[src/rtl/uart_tx_frame.sv]
// rtl/uart_tx_frame.sv - serializing UART transmitter, one bit per clock: start, data LSB first, optional parity, stop
module uart_tx_frame #(
    parameter int WIDTH = 8
) (
    input  logic             Uart_Tx_CLK,
    input  logic             Uart_Tx_RST,
    input  logic [WIDTH-1:0] Uart_Tx_P_DATA,
    input  logic             Uart_Tx_Data_Valid,
    input  logic             Uart_Tx_PAR_EN,
    input  logic             Uart_Tx_PAR_TYP,
    output logic             Uart_Tx_OUT,
    output logic             Uart_Tx_Busy
);

    localparam int CW = (WIDTH > 1) ? $clog2(WIDTH) : 1;
    localparam logic [CW-1:0] LAST_BIT = CW'(WIDTH - 1);

    typedef enum logic [2:0] {
        IDLE,
        START,
        DATA,
        PARITY,
        STOP
    } state_t;

    state_t           state;
    logic [CW-1:0]    bit_cnt;
    logic [WIDTH-1:0] data_reg;
    logic             par_en_reg;
    logic             par_typ_reg;

    logic [CW-1:0]    next_cnt;
    logic             parity_bit;

    assign next_cnt   = bit_cnt + 1'b1;
    assign parity_bit = (^data_reg) ^ par_typ_reg;

    // Outputs are registered alongside the state, so each branch loads the
    // line value that belongs to the state being entered.
    always_ff @(posedge Uart_Tx_CLK) begin
        if (Uart_Tx_RST) begin
            state        <= IDLE;
            bit_cnt      <= '0;
            data_reg     <= '0;
            par_en_reg   <= 1'b0;
            par_typ_reg  <= 1'b0;
            Uart_Tx_OUT  <= 1'b1;
            Uart_Tx_Busy <= 1'b0;
        end else begin
            case (state)
                IDLE: begin
                    if (Uart_Tx_Data_Valid) begin
                        data_reg     <= Uart_Tx_P_DATA;
                        par_en_reg   <= Uart_Tx_PAR_EN;
                        par_typ_reg  <= Uart_Tx_PAR_TYP;
                        state        <= START;
                        Uart_Tx_OUT  <= 1'b0;
                        Uart_Tx_Busy <= 1'b1;
                    end else begin
                        Uart_Tx_OUT  <= 1'b1;
                        Uart_Tx_Busy <= 1'b0;
                    end
                end
                START: begin
                    state        <= DATA;
                    bit_cnt      <= '0;
                    Uart_Tx_OUT  <= data_reg[0];
                    Uart_Tx_Busy <= 1'b1;
                end
                DATA: begin
                    Uart_Tx_Busy <= 1'b1;
                    if (bit_cnt == LAST_BIT) begin
                        if (par_en_reg) begin
                            state       <= PARITY;
                            Uart_Tx_OUT <= parity_bit;
                        end else begin
                            state       <= STOP;
                            Uart_Tx_OUT <= 1'b1;
                        end
                    end else begin
                        bit_cnt     <= next_cnt;
                        Uart_Tx_OUT <= data_reg[next_cnt];
                    end
                end
                PARITY: begin
                    state        <= STOP;
                    Uart_Tx_OUT  <= 1'b1;
                    Uart_Tx_Busy <= 1'b1;
                end
                STOP: begin
                    // A request here chains straight into the next start bit.
                    if (Uart_Tx_Data_Valid) begin
                        data_reg     <= Uart_Tx_P_DATA;
                        par_en_reg   <= Uart_Tx_PAR_EN;
                        par_typ_reg  <= Uart_Tx_PAR_TYP;
                        state        <= START;
                        Uart_Tx_OUT  <= 1'b0;
                        Uart_Tx_Busy <= 1'b1;
                    end else begin
                        state        <= IDLE;
                        Uart_Tx_OUT  <= 1'b1;
                        Uart_Tx_Busy <= 1'b0;
                    end
                end
                default: begin
                    state        <= IDLE;
                    Uart_Tx_OUT  <= 1'b1;
                    Uart_Tx_Busy <= 1'b0;
                end
            endcase
        end
    end

endmodule
[config.mk]
export PLATFORM = ihp-sg13g2
export DESIGN_NAME = uart_tx_frame
export DESIGN_NICKNAME = d
export VERILOG_FILES = /design/src/rtl/uart_tx_frame.sv
export SDC_FILE = /design/constraint.sdc
export NUM_CORES = 1
export LEC_CHECK = 0
export ABC_CLOCK_PERIOD_IN_PS = 1300
export BUFFER_PORTS_ARGS = -buffer_cell sg13g2_buf_1
export CORE_MARGIN = 17
export CORE_UTILIZATION = 35
export CTS_CLUSTER_SIZE = 5
export DETAILED_ROUTE_END_ITERATION = 8
export PLACE_DENSITY = 0.57
export RECOVER_POWER = 50
export SYNTH_ARGS = -nofsm -noshare
export SYNTH_HDL_FRONTEND = slang
export SYNTH_SLANG_ARGS = --single-unit
[constraint.sdc]
create_clock -name Uart_Tx_CLK -period 1.3 [get_ports Uart_Tx_CLK]
set_input_delay 0.13 -clock Uart_Tx_CLK [delete_from_list [all_inputs] [get_ports Uart_Tx_CLK]]
set_output_delay 0.13 -clock Uart_Tx_CLK [all_outputs]
set_load 0.02 [all_outputs]
# After elaboration in Yosys (flattened, before gate mapping)
# Cells that the tools add are included.
# totals
register_bits,18
in_bits,13
# op_classes
n_addsub,1
n_lt_le_gt_ge,1
eq_ne,8
muxes,15
n_bitwise,1
reduce_logical,8
# ops
cell,count
3-bit one-hot mux with 5 select lines,1
3-bit two-way mux,4
8-bit XOR reduction,1
3-bit by 2-bit equality test with 1-bit output (second input constant),2
3-bit equality test (second input constant),2
1-bit two-way mux,6
2-bit != test (second input constant),3
3-bit one-hot mux with 2 select lines,1
2-bit AND reduction,3
3-bit by 4-bit less-than comparator with 1-bit output (second input constant),1
3-bit by 1-bit adder with 3-bit output (second input constant),1
1-bit binary-select mux with 3-bit select,1
3-bit by 1-bit equality test with 1-bit output (second input constant),1
3-bit logical NOT,1
1-bit one-hot mux with 3 select lines,1
3-bit OR reduction,1
1-bit one-hot mux with 2 select lines,1
2-bit nonzero test,1
2-bit OR reduction,1
1-bit XOR,1

# Longest topological paths before layout
# Gate-level depths: netlist (run 1).
# depth
ltp_word,5
ltp_mapped,6
ltp_nobuf,5

# Least setup slack after synthesis (run 1)
# No wires, ideal clock.
# synth_path
kind,register to register
startpoint,reg bit_cnt[1]
endpoint,reg Uart_Tx_OUT
setup_time_ns,0.121
arrival_ns,0.786
required_time_ns,1.179
setup_slack_ns,0.393
path_stages_with_launch,5
cell_sequence,dfrbpq_1 -> nand3_1 -> or4_1 -> mux2_1 -> nand4_1
# synth_via
elab_chain_cells,5
# synth_rtl
item,line,text
"start, declared",27,logic [CW-1:0] bit_cnt;
"start signal, assigned",81,bit_cnt <= next_cnt;
3-bit by 1-bit adder with 3-bit output,35,assign next_cnt = bit_cnt + 1'b1;
1-bit binary-select mux with 3-bit select,82,Uart_Tx_OUT <= data_reg[next_cnt];
1-bit two-way mux (not written as such),82,
1-bit two-way mux (*),72,if (bit_cnt == LAST_BIT) begin
1-bit one-hot mux with 3 select lines (*),50,case (state)
"end signal, assigned",67,Uart_Tx_OUT <= data_reg[0];
"end signal, assigned",75,Uart_Tx_OUT <= parity_bit;
"end signal, assigned",82,
"end, declared",11,"output logic Uart_Tx_OUT,"
# Mark *: on every way between the ends. The rest lies on a longest branch, timed or not. The select of a mux whose other input is x is not followed.
# A chain may end at the register's enable or synchronous reset.

# Final worst setup path (run 1)
# layout_path
startpoint,reg bit_cnt[2]
endpoint,reg state[0]
# layout_via
elab_chain_cells,3
# layout_rtl
item,line,text
3-bit equality test,72,
2-bit != test (no source line),n/a,
2-bit AND reduction (no source line),n/a,
"end signal, assigned",74,state <= PARITY;
"end signal, assigned",77,state <= STOP;
"end signal, assigned",86,state <= STOP;
"end, declared",26,state_t state;
# No other way between the ends.

==> summary.md, run 1 <==
| Metric | Value |
|---|---|
| Synth Instances | 114 |
| Grt ovf | 0 |
| Synth warn | 1 |
| Post-CTS Hold Buffers | 0 |
| Clock sinks | 18 |
| Power Dens Cells | 755 nW/um2 |
| Tot GR Track Use | 0.0395 |
| Initial antenna violation count | 0 |
| # diodes | 0 |
| Fillers | 327 |
| Register area | 882 um2 |
| Max H-tree Level | 2 |
| Nets | 169 |
| Post-CTS Setup Inserts | 0 |
| Half-perimeter wire length after placement | 2.26 mm |
| Largest net degree at the start of global routing | 9 |
| Most common cell after layout, fill and taps aside | buf_1 |
| Leakage | 0.174 uW |
| Fin crit share | 0.788 |
| Synthesized area | 1830 um2 |
| Synth-to-layout area growth | 17.3% |
| Avg WL per Cell | 18.4 um |
| Crit path time final | 1.02 ns |
| Placed Area | 2070 um2 |
| Input/output buffers | 14 |
| I/O Pins | 15 |
| Worst-Margin Slew | 0.219 ns |
| CTS Buf Count | 5 |
| Mapped Avg Cell Area | 16.0 um2 |
| Die Y-Extent | 106 um |
| Most frequent cells in the layout | 23 x buf_1, 22 x nand2_1, 18 x dfrbpq_1, 18 x tiehi, 17 x a21oi_1 |
| Row count | 18 |
| Crit Path Class | register to register |
| Post-CTS sizing | 0 |
| Critical Path End Type | register |
| Crit-path max FO | 7 |
| CTS tree | built |
| Vias in the first global route | 854 |
| F_max | 0.976 GHz |
| Worst Setup Start Kind | register |
| Tot Pwr | 1620 uW |
| Sequential-to-total area share from yosys stat | 0.482 |
| Final slew viol count | 0 |
| Number of flip-flops in the largest register | 8 |
| Final hold vios | 0 |
| # setup viols final | 0 |
| CP arrival | 1.08 ns |
| Clk Latency, worst-skew pair | 0.19 ns |
| Starting DRT DRC Count | 67 |
| Non-Filler Instances | 156 |
| Max Cap Viol | 0 |
| Run status | finished clean |
| Fin Setup TNS | 0 ns |
| HP Class | input port to register |
| Die Wd | 106 um |
| Worst-case clock buffer depth | 2 |
| # DRC | 0 |
| CP Data Required Time | 1.36 ns |
| Via count | 816 |
| Yosys reg bits | 18 |
| Total routed wirelength | 2.87 mm |
| Root buffer cell | buf_4 |
| Slew HR | 0.913 |
| RSZ-0062 raised after global routing | no |
| Gpl congestion | 0.477 |
| Die footprint | 11300 um2 |
| First-pass GRT wire length | 4.69 mm |
| Placed cell count | 149 |
| Reg clk slew, reported paths | 0.04 ns |
| Fin area | 2140 um2 |
| Post-DRT Antenna Nets | 0 |
| # Taps | 0 |
| Area of the core | 4900 um2 |
| Maximum VDD drop | 3.55 mV |
| Post-DR vias/cell | 5.23 |
| Max-fanout violation count | 0 |
| Max Clock Skew | 0.00309 ns |
| Pre-antenna DRT Iters | 4 |
| Synth unique cells | 28 |
| Initial Util | 0.373 |
| Layout cell share with drive strength beyond 1 | 0.0385 |
| Multi-input gate area | 860 um2 |
-- per-layer routing --
metal | routed length (um) | vias to the layer above | part of all wire | GRT usage
Metal5 | 0 | - | 0 | 0
Metal3 | 1280 | 6 | 0.45 | 0.0700
Metal1 | - | 474 | - | -
Metal2 | 1540 | 336 | 0.54 | 0.0900
Metal4 | 53 | 0 | 0.018 | 0
-- path summary, 6_finish.rpt --
check	startpoint	slack [ns]	endpoint	depth (start not counted)
setup / recovery	bit_cnt[2]$_SDFFE_PP0P_	0.28	state[0]$_SDFFE_PP0P_	5
hold / removal	Uart_Tx_RST	0.10	par_en_reg$_SDFFE_PP0P_	2
setup reg to reg	bit_cnt[2]$_SDFFE_PP0P_	0.28	state[0]$_SDFFE_PP0P_	5
hold reg to reg	state[0]$_SDFFE_PP0P_	0.31	state[0]$_SDFFE_PP0P_	1
-- worst max-delay path: stages, from the launching register on --
cell and delay [ns]:
dfrbpq_1 0.26, nand3_1 0.24, a21oi_1 0.13, nor3_1 0.05, or2_1 0.12, nor3_1 0.09
-- final cells by class --
type	count	share of cell area
timing repair buffer	23	0.0778
clock inverter	2	0.00508
clock buffer	5	0.0338
multi-input combinational	86	0.401
inverter	4	0.0102
tie	18	0.0609
sequential	18	0.411
-- report_power, final --
group	switching [uW]	internal [uW]
clock	131	146
sequential	60.5	890
combinational	212	178
total	404	1210
-- cell families after synthesis --
kind of cell | count (synthesis) | share of synthesized area
muxes | 4 | 0.0506
buffers and inverters | 9 | 0.0407
xor gates and xnor gates | 7 | 0.0556
DFF | 18 | 0.482
and+or+nand+nor | 49 | 0.231
other | 1 | 0.00397
AOI/OAI and AO/OA | 26 | 0.136
-- cell usage after synthesis, drive strengths merged --
| cell | number | share of area |
|---|---|---|
| or2 | 4 | 0.020 |
| inv | 4 | 0.012 |
| a21oi | 17 | 0.084 |
| buf | 5 | 0.029 |
| nor2 | 5 | 0.020 |
| o21ai | 6 | 0.030 |
| nand4 | 1 | 0.0060 |
| nand2b | 2 | 0.013 |
| tiehi | 1 | 0.0040 |
| mux2 | 3 | 0.030 |
| mux4 | 1 | 0.021 |
| nand3 | 4 | 0.020 |
| and2 | 1 | 0.0050 |
| xor2 | 1 | 0.0079 |
| xnor2 | 6 | 0.048 |
| a221oi | 2 | 0.016 |
| dfrbpq | 18 | 0.48 |
| nor2b | 2 | 0.0099 |
| nand2 | 22 | 0.087 |
| or4 | 1 | 0.0079 |
| nand3b | 1 | 0.0069 |
| nor3 | 5 | 0.029 |
| a22oi | 1 | 0.0059 |
| or3 | 1 | 0.0069 |
-- stage by stage --
| stage | worst slack (ns) | utilization | hold slack [ns] |
|---|---|---|---|
| final | 0.276 | 0.438 | 0.101 |
| after global routing | 0.181 | 0.438 | 0.0975 |
| after CTS | 0.284 | 0.439 | 0.0943 |
| after detailed placement | 0.302 | 0.422 | 0.299 |
| after global placement | 0.307 | 0.422 | 0.292 |
| after floorplan | 0.393 | - | 0.183 |
Power figures use the tool's default switching activity.
==> inputs of run 2 (changes only) <==
--- a/config.mk
+++ b/config.mk
@@ -5,7 +5,7 @@
 export SDC_FILE = /design/constraint.sdc
 export NUM_CORES = 1
 export LEC_CHECK = 0
-export ABC_CLOCK_PERIOD_IN_PS = 1300
+export ABC_CLOCK_PERIOD_IN_PS = 1000
 export BUFFER_PORTS_ARGS = -buffer_cell sg13g2_buf_1
 export CORE_MARGIN = 17
 export CORE_UTILIZATION = 35
==> constraint.sdc (replaced) <==
create_clock -name Uart_Tx_CLK -period 1 [get_ports Uart_Tx_CLK]
set_input_delay 0.1 -clock Uart_Tx_CLK [delete_from_list [all_inputs] [get_ports Uart_Tx_CLK]]
set_output_delay 0.1 -clock Uart_Tx_CLK [all_outputs]
set_load 0.02 [all_outputs]
==> summary.md, run 2 (same netlist as run 1, synthesis figures left out) <==
| Metric | Value |
|---|---|
| Final hold vios | 0 (unchanged) |
| Max-fanout violation count | 0 (unchanged) |
| WP buf/inv | 0 (unchanged) |
| Most common cell after layout, fill and taps aside | buf_1 (unchanged) |
| Die Y-Extent | 106 um (unchanged) |
| Placed Area | 2110 um2 (was 2070 um2) |
| Crit path time final | 0.930 ns (was 1.02 ns) |
| Fin area | 2200 um2 (was 2140 um2) |
| Gpl congestion | 0.474 (was 0.477) |
| CP arrival | 1.00 ns (was 1.08 ns) |
| Root buffer cell | buf_4 (unchanged) |
| CP Data Required Time | 1.07 ns (was 1.36 ns) |
| Multi-input gate area | 865 um2 (was 860 um2) |
| # DRC | 0 (unchanged) |
| Clock sinks | 18 (unchanged) |
| Starting DRT DRC Count | 55 (was 67) |
| Cell depth of the worst flop-to-flop path | 4 (was 5) |
| Max Clock Skew | 0.00427 ns (was 0.00309 ns) |
| Layout cell share with drive strength beyond 1 | 0.0556 (was 0.0385) |
| Non-Filler Instances | 162 (was 156) |
| Max Cap Viol | 0 (unchanged) |
| Worst Setup Start Kind | register (unchanged) |
| Leakage | 0.172 uW (was 0.174 uW) |
| RR Startpoint | state[1]$_SDFFE_PP0P_ (was bit_cnt[2]$_SDFFE_PP0P_) |
| Hold slack | 0.0711 ns (was 0.101 ns) |
| # diodes | 0 (unchanged) |
| HP Class | input port to register (unchanged) |
| Critical Path End Type | register (unchanged) |
| Number of flip-flops in the largest register | 8 (unchanged) |
| Nets | 175 (was 169) |
| Worst-Margin Slew | 0.198 ns (was 0.219 ns) |
| Total routed wirelength | 3.01 mm (was 2.87 mm) |
| Crit-path max cell delay | 0.28 ns (was 0.26 ns) |
| Post-DRT Antenna Nets | 0 (unchanged) |
| Tot GR Track Use | 0.0418 (was 0.0395) |
| Grt ovf | 0 (unchanged) |
| Row count | 18 (unchanged) |
| Maximum VDD drop | 5.39 mV (was 3.55 mV) |
| Run status | finished clean (unchanged) |
| Ordered cell list for the critical path | nand2b_2 > or4_1 > mux2_1 > nand4_1 (was nand3_1 > a21oi_1 > nor3_1 > or2_1 > nor3_1) |
| Most frequent cells in the layout | 27 x buf_1, 22 x nand2_1, 18 x dfrbpq_1, 18 x tiehi, 17 x a21oi_1 (was 23 x buf_1, 22 x nand2_1, 18 x dfrbpq_1, 18 x tiehi, 17 x a21oi_1) |
| Placed cell count | 155 (was 149) |
| Fin crit share | 0.930 (was 0.788) |
| First-pass GRT wire length | 4.98 mm (was 4.69 mm) |
| Post-DR vias/cell | 5.25 (was 5.23) |
| Half-perimeter wire length after placement | 2.35 mm (was 2.26 mm) |
| Reg clk slew, reported paths | 0.04 ns (about the same) |
| Crit-path max FO | 8 (was 7) |
| Reg-to-Reg End | Uart_Tx_OUT$_SDFF_PP1_ (was state[0]$_SDFFE_PP0P_) |
| Post-CTS Setup Inserts | 0 (unchanged) |
| Vias in the first global route | 896 (was 854) |
| Clk Latency, worst-skew pair | 0.19 ns (about the same) |
| Power Dens Cells | 966 nW/um2 (was 755 nW/um2) |
| Crit path max-delay cell type | dfrbpq_1 (unchanged) |
| Final slew viol count | 0 (unchanged) |
| Pre-antenna DRT Iters | 4 (unchanged) |
| I/O Pins | 15 (unchanged) |
| Die Wd | 106 um (unchanged) |
| Reg-to-reg slack, setup | 0.07 ns (was 0.28 ns) |
| Input/output buffers | 14 (unchanged) |
| Initial Util | 0.373 (unchanged) |
| Post-CTS Hold Buffers | 0 (unchanged) |
| CP Launch Point | state[1]$_SDFFE_PP0P_ (was bit_cnt[2]$_SDFFE_PP0P_) |
| Crit Path Class | register to register (unchanged) |
| Largest net degree at the start of global routing | 9 (unchanged) |
| Slew HR | 0.921 (was 0.913) |
| CP endpoint | Uart_Tx_OUT$_SDFF_PP1_ (was state[0]$_SDFFE_PP0P_) |
| CTS Buf Count | 5 (unchanged) |
| Area of the core | 4900 um2 (unchanged) |
| CTS tree | built (unchanged) |
| Tot Pwr | 2120 uW (was 1620 uW) |
| Avg WL per Cell | 18.6 um (was 18.4 um) |
| Fillers | 317 (was 327) |
| Worst-case clock buffer depth | 2 (unchanged) |
| Max H-tree Level | 2 (unchanged) |
| Die footprint | 11300 um2 (unchanged) |
| # Taps | 0 (unchanged) |
| Register area | 882 um2 (unchanged) |
| Crit-path leading delay family | simple AND/OR/NAND/NOR gates (unchanged) |
| Post-CTS sizing | 0 (unchanged) |
| RSZ-0062 raised after global routing | no (unchanged) |
| F_max | 1.08 GHz (was 0.976 GHz) |
| Synth-to-layout area growth | 20.1% (was 17.3%) |
| CP Depth | 4 (was 5) |
| Initial antenna violation count | 0 (unchanged) |
| # setup viols final | 0 (unchanged) |
| Via count | 851 (was 816) |
| Fin Setup TNS | 0 ns (unchanged) |
-- run 2: routing by layer --
layer / track usage / wire length [um]
Metal5: 0 / 0
Metal4: 0 / 20
Metal3: 0.0690 / 1310
Metal2: 0.102 / 1680
-- run 2: metrics by stage --
| stage | utilization | worst slack, ns |
|---|---|---|
| global route | 0.449 | 0.00496 |
| floorplan | - | 0.0927 |
| global placement | 0.431 | 0.109 |
| finish | 0.449 | 0.0698 |
| detailed placement | 0.431 | 0.0839 |
| CTS | 0.449 | 0.0702 |
-- run 2: worst reg2reg max path, stage delays in order, from the launching register on --
cell and delay, ns:
dfrbpq_1 0.28, nand2b_2 0.14, or4_1 0.23, mux2_1 0.12, nand4_1 0.05
-- run 2: cell type report --
cell class / instances / share of cell area
multi-input combinational: 86 / 0.394
tie: 18 / 0.0595
inverter: 4 / 0.00991
clock inverter: 2 / 0.00495
timing repair buffer: 29 / 0.0974
clock buffer: 5 / 0.0330
sequential: 18 / 0.401
-- run 2: power breakdown --
part           internal [uW]  switching, uW
combinational            244            277
clock                    190            174
sequential              1160           79.1
total                   1590            531
-- run 2: worst min path at each step --
stage | start | end | slack [ns] | cells after the start
CTS | Uart_Tx_P_DATA[0] | data_reg[0]$_SDFFE_PP0P_ | 0.06 | 3
floorplan | Uart_Tx_RST | data_reg[0]$_SDFFE_PP0P_ | 0.15 | 1
finish | Uart_Tx_P_DATA[0] | data_reg[0]$_SDFFE_PP0P_ | 0.07 | 3
global route | Uart_Tx_PAR_EN | par_en_reg$_SDFFE_PP0P_ | 0.07 | 3
global placement | Uart_Tx_P_DATA[1] | data_reg[1]$_SDFFE_PP0P_ | 0.27 | 3
detailed placement | Uart_Tx_PAR_TYP | par_typ_reg$_SDFFE_PP0P_ | 0.27 | 3
==> inputs of run 3 (changes only) <==
--- a/config.mk
+++ b/config.mk
@@ -13,6 +13,7 @@
 export DETAILED_ROUTE_END_ITERATION = 8
 export PLACE_DENSITY = 0.57
 export RECOVER_POWER = 50
+export REMOVE_ABC_BUFFERS = 1
 export SYNTH_ARGS = -nofsm -noshare
 export SYNTH_HDL_FRONTEND = slang
 export SYNTH_SLANG_ARGS = --single-unit
==> summary.md, run 3 (same netlist as run 1, synthesis figures left out) <==
| Metric | Value |
|---|---|
| Die Wd | 106 um (unchanged) |
| Worst-Margin Slew | 0.192 ns (was 0.198 ns) |
| Post-DR vias/cell | 5.34 (was 5.25) |
| Final slew viol count | 0 (unchanged) |
| Fin crit share | 0.931 (was 0.930) |
| # DRC | 0 (unchanged) |
| Layout cell share with drive strength beyond 1 | 0.0679 (was 0.0556) |
| Input/output buffers | 14 (unchanged) |
| Crit-path max cell delay | 0.23 ns (was 0.28 ns) |
| Initial Util | 0.373 (unchanged) |
| CP Data Required Time | 1.05 ns (was 1.07 ns) |
| Critical Path End Type | register (unchanged) |
| Slew HR | 0.923 (was 0.921) |
| Clock sinks | 18 (unchanged) |
| HP Class | input port to register (unchanged) |
| Worst setup margin | 0.0685 ns (was 0.0698 ns) |
| Vias in the first global route | 889 (was 896) |
| Run status | finished clean (unchanged) |
| F_max | 1.07 GHz (was 1.08 GHz) |
| Most common cell after layout, fill and taps aside | buf_1 (unchanged) |
| Grt ovf | 0 (unchanged) |
| # setup viols final | 0 (unchanged) |
| Worst Setup Start Kind | register (unchanged) |
| Half-perimeter wire length after placement | 2.40 mm (was 2.35 mm) |
| Initial antenna violation count | 0 (unchanged) |
| Starting DRT DRC Count | 35 (was 55) |
| Power Dens Cells | 964 nW/um2 (was 966 nW/um2) |
| CTS Buf Count | 5 (unchanged) |
| Die footprint | 11300 um2 (unchanged) |
| Max H-tree Level | 2 (unchanged) |
| Maximum VDD drop | 4.97 mV (was 5.39 mV) |
| Root buffer cell | buf_4 (unchanged) |
| RSZ-0062 raised after global routing | no (unchanged) |
| WP buf/inv | 1 (was 0) |
| Via count | 865 (was 851) |
| Total routed wirelength | 3.05 mm (was 3.01 mm) |
| Crit path time final | 0.931 ns (was 0.930 ns) |
| Ordered cell list for the critical path | buf_2 > mux4_1 > or2_1 > nand3_1 > nand4_1 (was nand2b_2 > or4_1 > mux2_1 > nand4_1) |
| Tot GR Track Use | 0.0427 (was 0.0418) |
| Gpl congestion | 0.490 (was 0.474) |
| Pre-antenna DRT Iters | 4 (unchanged) |
| Post-CTS Hold Buffers | 0 (unchanged) |
| I/O Pins | 15 (unchanged) |
| Die Y-Extent | 106 um (unchanged) |
| Nets | 175 (unchanged) |
| Pre-CTS WS | 0.0684 ns (was 0.0839 ns) |
| First-pass GRT wire length | 5.19 mm (was 4.98 mm) |
| Reg clk slew, reported paths | 0.04 ns (about the same) |
| Crit-path leading delay family | flip-flops (was simple AND/OR/NAND/NOR gates) |
| Crit-path max FO | 5 (was 8) |
| Row count | 18 (unchanged) |
| Worst-case clock buffer depth | 2 (unchanged) |
| Area of the core | 4900 um2 (unchanged) |
| Number of flip-flops in the largest register | 8 (unchanged) |
| Max-fanout violation count | 0 (unchanged) |
| Max Cap Viol | 0 (unchanged) |
| Leakage | 0.174 uW (was 0.172 uW) |
| Final hold vios | 0 (unchanged) |
| Post-DRT Antenna Nets | 0 (unchanged) |
| Fin Setup TNS | 0 ns (unchanged) |
| # Taps | 0 (unchanged) |
| Crit path max-delay cell type | dfrbpq_1 (unchanged) |
| Crit Path Class | register to register (unchanged) |
| Avg WL per Cell | 18.8 um (was 18.6 um) |
| Most frequent cells in the layout | 25 x buf_1, 22 x nand2_1, 18 x dfrbpq_1, 18 x tiehi, 17 x a21oi_1 (was 27 x buf_1, 22 x nand2_1, 18 x dfrbpq_1, 18 x tiehi, 17 x a21oi_1) |
| CTS tree | built (unchanged) |
| # diodes | 0 (unchanged) |
| Clk Latency, worst-skew pair | 0.19 ns (about the same) |
| Max Clock Skew | 0.00386 ns (was 0.00427 ns) |
| Largest net degree at the start of global routing | 9 (unchanged) |
| CP arrival | 0.99 ns (was 1.00 ns) |
| Synth-to-layout area growth | 20.4% (was 20.1%) |
==> run 3: power breakdown <==
part           internal [uW]  total [uW]  switching [uW]
clock network            190         364             174
registers               1160        1230            70.7
logic                    246         532             286
==> run 3: metrics by stage <==
stage	area (um2)	util	std cells	total power (uW)	hold WS, ns
final	2200	0.450	162	2120	0.0746
after CTS	2190	0.447	161	2150	0.0673
after detailed placement	2110	0.430	154	1770	0.270
after global routing	2200	0.450	162	2250	0.0620
after global placement	2110	0.430	154	1760	0.265
after floorplan	1900	-	126	1600	0.153
==> run 3: worst paths after layout <==
check | to | slack [ns] | depth (start not counted) | start
max | Uart_Tx_OUT$_SDFF_PP1_ | 0.07 | 5 | bit_cnt[1]$_SDFFE_PP0P_
min | data_reg[0]$_SDFFE_PP0P_ | 0.07 | 3 | Uart_Tx_P_DATA[0]
min reg2reg | par_typ_reg$_SDFFE_PP0P_ | 0.32 | 2 | par_typ_reg$_SDFFE_PP0P_
max reg2reg | Uart_Tx_OUT$_SDFF_PP1_ | 0.07 | 5 | bit_cnt[1]$_SDFFE_PP0P_
==> run 3: area by class of cell <==
type | count | area [um2]
tie | 18 | 131
clock inverter | 2 | 10.9
timing repair buffer | 29 | 223
inverter | 4 | 21.8
fill | 309 | 2700
multi-input combinational | 86 | 862
sequential | 18 | 882
clock buffer | 5 | 72.6
==> run 3: worst min-delay path, cell delays in order <==
cell	delay [ns]
buf_1	0.05
nand2_1	0.03
a21oi_1	0.05
==> run 3: layer usage <==
layer | track usage | vias to the layer above | wire length [um]
Metal1 | - | 482 | -
Metal2 | 0.106 | 364 | 1620
Metal3 | 0.0684 | 19 | 1340
Metal4 | 0.000861 | 0 | 95
Metal5 | 0 | - | 0
==> run 3: what timing repair did <==
action                     4_1_cts  5_1_grt
setup endpoints to repair        0        4
setup buffers                    0        1
gates resized for setup          0        1
